File: src/rtl/dram_port_arbiter.sv
// dram_port_arbiter: round-robin owner of a single multi-lane DRAM port, one whole transaction per grant.
// Ports:
//   clk, reset            clock (rising edge), asynchronous active-high reset
//   req_en/rdwr/addr/wdata per-requester transaction request (|req_en[i] = pending)
//   req_valid             per-lane completion strobe, routed to the current winner only
//   req_rdata             DRAM read bytes, broadcast to all requesters
//   req_err               one-cycle watchdog abort pulse to the winner
//   grant                 one-hot port owner
//   dram_*                DRAM-side enables, direction, addresses, write data, read data and valids
module dram_port_arbiter #(
    parameter int NREQ    = 2,
    parameter int LANES   = 8,
    parameter int AW      = 64,
    parameter int TIMEOUT = 1024
) (
    input  logic                               clk,
    input  logic                               reset,
    input  logic [NREQ-1:0][LANES-1:0]         req_en,
    input  logic [NREQ-1:0]                    req_rdwr,
    input  logic [NREQ-1:0][LANES-1:0][AW-1:0] req_addr,
    input  logic [NREQ-1:0][LANES-1:0][7:0]    req_wdata,
    output logic [NREQ-1:0][LANES-1:0]         req_valid,
    output logic [LANES-1:0][7:0]              req_rdata,
    output logic [NREQ-1:0]                    req_err,
    output logic [NREQ-1:0]                    grant,
    output logic [LANES-1:0]                   dram_en,
    output logic                               dram_rdwr,
    output logic [LANES-1:0][AW-1:0]           dram_addr,
    output logic [LANES-1:0][7:0]              dram_data_out,
    input  logic [LANES-1:0][7:0]              dram_data_in,
    input  logic [LANES-1:0]                   dram_valid
);
    localparam int IW = $clog2(NREQ);
    localparam int WW = TIMEOUT > 1 ? $clog2(TIMEOUT) : 1;
    localparam logic [WW-1:0] WD_LAST = WW'(TIMEOUT > 0 ? TIMEOUT - 1 : 0);

    typedef enum logic [1:0] {IDLE, BUSY, RELEASE} state_t;

    state_t           state;
    logic [IW-1:0]    rr_ptr, win, pick, idx;
    logic             found, busy, all_done, wd_fire;
    logic [LANES-1:0] lat_en, done_mask, hit;
    logic [WW-1:0]    wd_cnt;

    // Scan downwards so the requester closest to rr_ptr is the last (winning) assignment.
    always_comb begin
        pick  = rr_ptr;
        idx   = rr_ptr;
        found = 1'b0;
        for (int k = NREQ - 1; k >= 0; k--) begin
            idx = IW'((int'(rr_ptr) + k) % NREQ);
            if (|req_en[idx]) begin
                pick  = idx;
                found = 1'b1;
            end
        end
    end

    assign busy      = state == BUSY;
    assign hit       = dram_valid & lat_en & ~done_mask;
    assign all_done  = (done_mask | (dram_valid & lat_en)) == lat_en;
    assign wd_fire   = TIMEOUT != 0 && wd_cnt == WD_LAST && !all_done;
    assign dram_en   = busy ? lat_en & ~done_mask : '0;
    assign req_rdata = dram_data_in;

    always_comb begin
        req_valid      = '0;
        req_valid[win] = busy ? hit : '0;
    end

    always_ff @(posedge clk or posedge reset) begin
        if (reset) begin
            state         <= IDLE;
            rr_ptr        <= '0;
            win           <= '0;
            grant         <= '0;
            lat_en        <= '0;
            done_mask     <= '0;
            wd_cnt        <= '0;
            req_err       <= '0;
            dram_rdwr     <= 1'b0;
            dram_addr     <= '0;
            dram_data_out <= '0;
        end else begin
            req_err <= '0;
            case (state)
                IDLE: if (found) begin
                    win           <= pick;
                    grant         <= NREQ'(1) << pick;
                    lat_en        <= req_en[pick];
                    dram_rdwr     <= req_rdwr[pick];
                    dram_addr     <= req_addr[pick];
                    dram_data_out <= req_wdata[pick];
                    done_mask     <= '0;
                    wd_cnt        <= '0;
                    state         <= BUSY;
                end
                BUSY: begin
                    done_mask <= done_mask | (dram_valid & lat_en);
                    wd_cnt    <= wd_cnt + 1'b1;
                    if (all_done) begin
                        state <= RELEASE;
                    end else if (wd_fire) begin
                        req_err[win] <= 1'b1;
                        state        <= RELEASE;
                    end
                end
                // Grant is held through this cycle so the winner can drop stale enables before re-arbitration.
                RELEASE: begin
                    rr_ptr <= win == IW'(NREQ - 1) ? '0 : win + 1'b1;
                    grant  <= '0;
                    state  <= IDLE;
                end
                default: state <= IDLE;
            endcase
        end
    end
endmodule
File: config.mk
export PLATFORM = ihp-sg13g2
export DESIGN_NAME = dram_port_arbiter
export DESIGN_NICKNAME = d
export VERILOG_FILES = /design/src/rtl/dram_port_arbiter.sv
export SDC_FILE = /design/constraint.sdc
export NUM_CORES = 2
export LEC_CHECK = 0
export ABC_AREA = 1
export BUFFER_PORTS_ARGS = -buffer_cell sg13g2_buf_2
export CAP_MARGIN = 20
export CORE_AREA = 25 25 628 631
export DETAILED_ROUTE_END_ITERATION = 7
export DIE_AREA = 0 0 653 656
export MAX_ROUTING_LAYER = Metal4
export SLEW_MARGIN = 20
export SYNTH_ARGS = -nofsm -noshare
export SYNTH_HDL_FRONTEND = slang
export SYNTH_SLANG_ARGS = --single-unit
File: constraint.sdc
create_clock -name clk -period 13.65 [get_ports clk]
set_input_delay 2.73 -clock clk [delete_from_list [all_inputs] [get_ports clk]]
set_output_delay 2.73 -clock clk [all_outputs]
set_load 0.05 [all_outputs]
# --- Yosys cells after proc, flatten, opt, wreduce, memory -nomap -nowiden ---
# Index checks and enable logic that the tools add are counted.
classes:
  order_cmp: 5
  add_sub_neg: 3
  muxes: 36
  n_reduce_logical: 12
  shifts: 1
  eq_ne: 6
  bitwise_logic: 6
op_table:
  columns: ["op", "count"]
  rows:
  - ["$mux W512", 2]
  - ["$mux W64", 2]
  - ["$mux W8", 10]
  - ["$and A8 B8 Y8", 3]
  - ["$pmux W10 S2", 1]
  - ["$and A16 B16 Y16", 1]
  - ["$pmux W8 S2", 1]
  - ["$reduce_or A8 Y1", 2]
  - ["$mux W2", 7]
  - ["$add A10 B1 Y10 const B", 1]
  - ["$eq A10 B10 Y1 const B", 1]
  - ["$mux W10", 1]
  - ["$demux W8 S1", 1]
  - ["$eq A8 B8 Y1", 1]
  - ["$lt A1 B2 Y1 const B", 4]
  - ["$mux W1", 8]
  - ["$not A8 Y8", 1]
  - ["$or A8 B8 Y8", 1]
  - ["$pmux W2 S2", 2]
  - ["$reduce_and A2 Y1", 4]
  - ["$reduce_bool A2 Y1", 2]
  - ["$ne A3 B1 Y1 const B", 1]
  - ["$add A1 B1 Y1 const B", 2]
  - ["$eq A2 B1 Y1 const B", 1]
  - ["other kinds (8)", 9]
totals:
  register_bits: 611
  output_inout_bits: 669

# --- Logic depth before layout (Yosys ltp) ---
depth:
  word_depth: 9
  depth_mapped: 10
  ltp_nobuf: 8

# --- Least setup slack after synthesis ---
# OpenSTA, ideal clock, no wires.
synth_path:
  kind: "input to output"
  from: "input port dram_valid[0]"
  to: "output port req_valid[0] (netlist name)"
  path_slack_ps: 7793
  required_ps: 10920
  stages: 2
  arrival_ps: 3127
  cell_sequence: "nand2_1 > nor2_1"
synth_rtl:
  columns: ["element", "line_no", "source"]
  rows:
  - ["from (decl)", "31", "input logic [LANES-1:0] dram_valid"]
  - ["to (decl)", "22", "output logic [NREQ-1:0][LANES-1:0] req_valid,"]

==> impl_metrics.tcl <==
set metrics [dict create \
    yosysTopAreaCell "dfrbpq_1" \
    placed_cell_area_mm2 0.07370 \
    ys_types 22 \
    top_usage_layer "Metal2" \
    max_freq_mhz 166.6 \
    grt_overflow 0 \
    cap_violations 0 \
    cts_sinks 611 \
    io_pins 1913 \
    syn_to_final_growth_pct 26.07 \
    grt_pass1_wl_mm 479.6 \
    die_x_um 653 \
    fin_tns_setup_ns 0 \
    post-cts-setup-buffers 0 \
    dp_slack_ns 7.628 \
    ys_dominant_reg_cell "dfrbpq_1" \
    layout-drive-gt1-share_pct 41.16 \
    routed_wl_mm 385.4 \
    synth_top_cell_area_share_pct 48.01 \
    synth_area_leaders "dfrbpq_1 (48%), nand3_1 (26%), nand2_2 (7.1%)" \
    worst_setup_path_end_kind "primary output" \
    wl_per_cell_um 67.57 \
    drc 0 \
    vias_per_cell 6.588 \
    path_cells "buf_2, nand2_1, nor2_1, buf_2" \
    ff2ff_setup_slack_ns 10.49 \
    fin_skew_ns 0.01460 \
    crit_type "in -> out" \
    setup_viol 0 \
    critPathMaxStageDelay_ns 0.20 \
    root_buffer "buf_16" \
    rsz0062_at_grt "false" \
    worst_pin_slew_ns 0.6548 \
    cts_buffer_depth 3 \
    seq_area_frac_synth_pct 48.01 \
    place_congestion 0.8874 \
    start_util_pct 17.22 \
    ant_nets 0 \
    htreeDepth 4 \
    leakage_nw 18140 \
    nWellTaps 0 \
    synth_nets 4808 \
    track_usage_pct 15.28 \
    cts-hold-fix-buffers 0 \
    syn_inst 3564 \
    hold_violations 0 \
    irDropWorstVdd_uv 3564 \
    post_cts_resized 0 \
    grt_pass1_vias 38590 \
    failed_checks "fanout limit" \
    hp-class "reg -> reg" \
    syn_avg_cell_area_um2 17.49 \
    cp_data_required_time_ns 10.92 \
    path_clk_slew_ns 0.02 \
    finalCritPeriodShare_pct 43.97 \
    die_height_um 656 \
    hold_slack_ns 0.2962 \
    cts_tree "built" \
    cts_buffers 94 \
    dr_total_vias 37570 \
    drv_fanout 1 \
    detail_route.first_pass.iterations 5 \
    rows 159 \
    fin_nets 6862 \
    finalInstanceArea_mm2 0.07860 \
    slew_viol_final 0 \
    cpMostUsedCell "buf_2" \
    grt_max_degree 17 \
    netlist_area_mm2 0.06235 \
    crit_slowest_cell "buf_2" \
    max-slew-margin-rel_pct 73.89 \
    grt.metal2_usage_pct 25.70 \
    grt_util_metal3_pct 19.21 \
    crit_arrival_ns 3.27 \
    min_period_ns 6.002 \
    outcome "finished with violations" \
    clk_latency_ns 0.38 \
    drt_iter0_drc 3229 \
    die_area_mm2 0.4284 \
    fp.coreArea_mm2 0.3621 \
    holdPathStages 2 \
    start_kind "primary input" \
    ys_seq_elements 611 \
    fin_ws_ns 7.648 \
    path_max_fanout 3 \
    use_metal4_pct 0.05498 \
    layout_common_cells "buf_2 (1785), nand3_1 (1766), dfrbpq_1 (611), buf_1 (582), nand2_2 (409)" \
    p_per_area_mw_per_mm2 129.4 \
    yosysWarnings 1 \
    r2r_cells 15 \
    hpwl_mm 350.4 \
    antenna_found_initial 127 \
    io_buffers 1784 \
    final_common_cell "buf_2" \
    p_total_mw 10.17 \
]
-- path summary, 6_finish.rpt --
kind / from / to
max: dram_valid[3] / req_valid[3]
min reg2reg: wd_cnt[7]$_DFFE_PP0P_ / wd_cnt[7]$_DFFE_PP0P_
min: wd_cnt[7]$_DFFE_PP0P_ / wd_cnt[7]$_DFFE_PP0P_
max reg2reg: state[1]$_DFFE_PP0P_ / dram_data_out[15]$_DFFE_PP0P_
min in group asynchronous: reset / dram_data_out[63]$_DFFE_PP0P_
max in group asynchronous: reset / wd_cnt[4]$_DFFE_PP0P_
-- area by class of cell --
class	instances	area (µm²)
inverter	20	119.8
multi-input combinational	2524	23230
fill	25620	283500
clock buffer	98	4445
sequential	611	29930
antenna	83	451.8
timing repair buffer	2367	20420
-- cell families after synthesis --
logic type | synth area share [%]
AOI/OAI and AO/OA | 0.2183
and+or+nand+nor | 37.05
DFF | 48.01
buffers and inverters | 14.73
-- through the flow --
| stage | cells | utilization (%) |
|---|---|---|
| floorplan | 3564 | - |
| global route | 5701 | 21.71 |
| CTS | 5620 | 21.58 |
| finish | 5703 | 21.71 |
| global placement | 5522 | 20.36 |
| detailed placement | 5522 | 20.36 |
-- state kept, by name, indices dropped and copies added (netlist names) --
name           cells
dram_addr        512
done_mask          8
dram_data_out     64
state              2
req_err            2
win                1
wd_cnt            10
grant              2
lat_en             8
dram_rdwr          1
rr_ptr             1
-- cells in the mapped netlist (10+ instances only) --
library cell / n
buf_1: 66
buf_16: 86
buf_2: 57
buf_4: 61
buf_8: 139
dfrbpq_1: 611
inv_1: 16
nand2_1: 245
nand2_2: 409
nand3_1: 1766
nor2_1: 36
nor2_2: 16
nor2b_1: 10
o21ai_1: 12
-- routing by layer --
layer,wire [µm],share of wire [%],vias to the layer above
Metal1,-,-,16990
Metal2,189300,49,19150
Metal3,184500,48,1433
Metal4,11560,3.0,0
Metal5,0,0,-
-- worst max-delay path, delay by kind of cell --
| family | cells | cell delay [ns] |
|---|---|---|
| buffers and inverters | 2 | 0.27 |
| and+or+nand+nor | 2 | 0.27 |
-- power breakdown --
group	switching, mW	internal, mW
clock	0.593	1.04
sequential	0.445	3.64
combinational	3.20	1.23
total	4.24	5.91
Note: power is estimated with default switching activity, not from simulation.
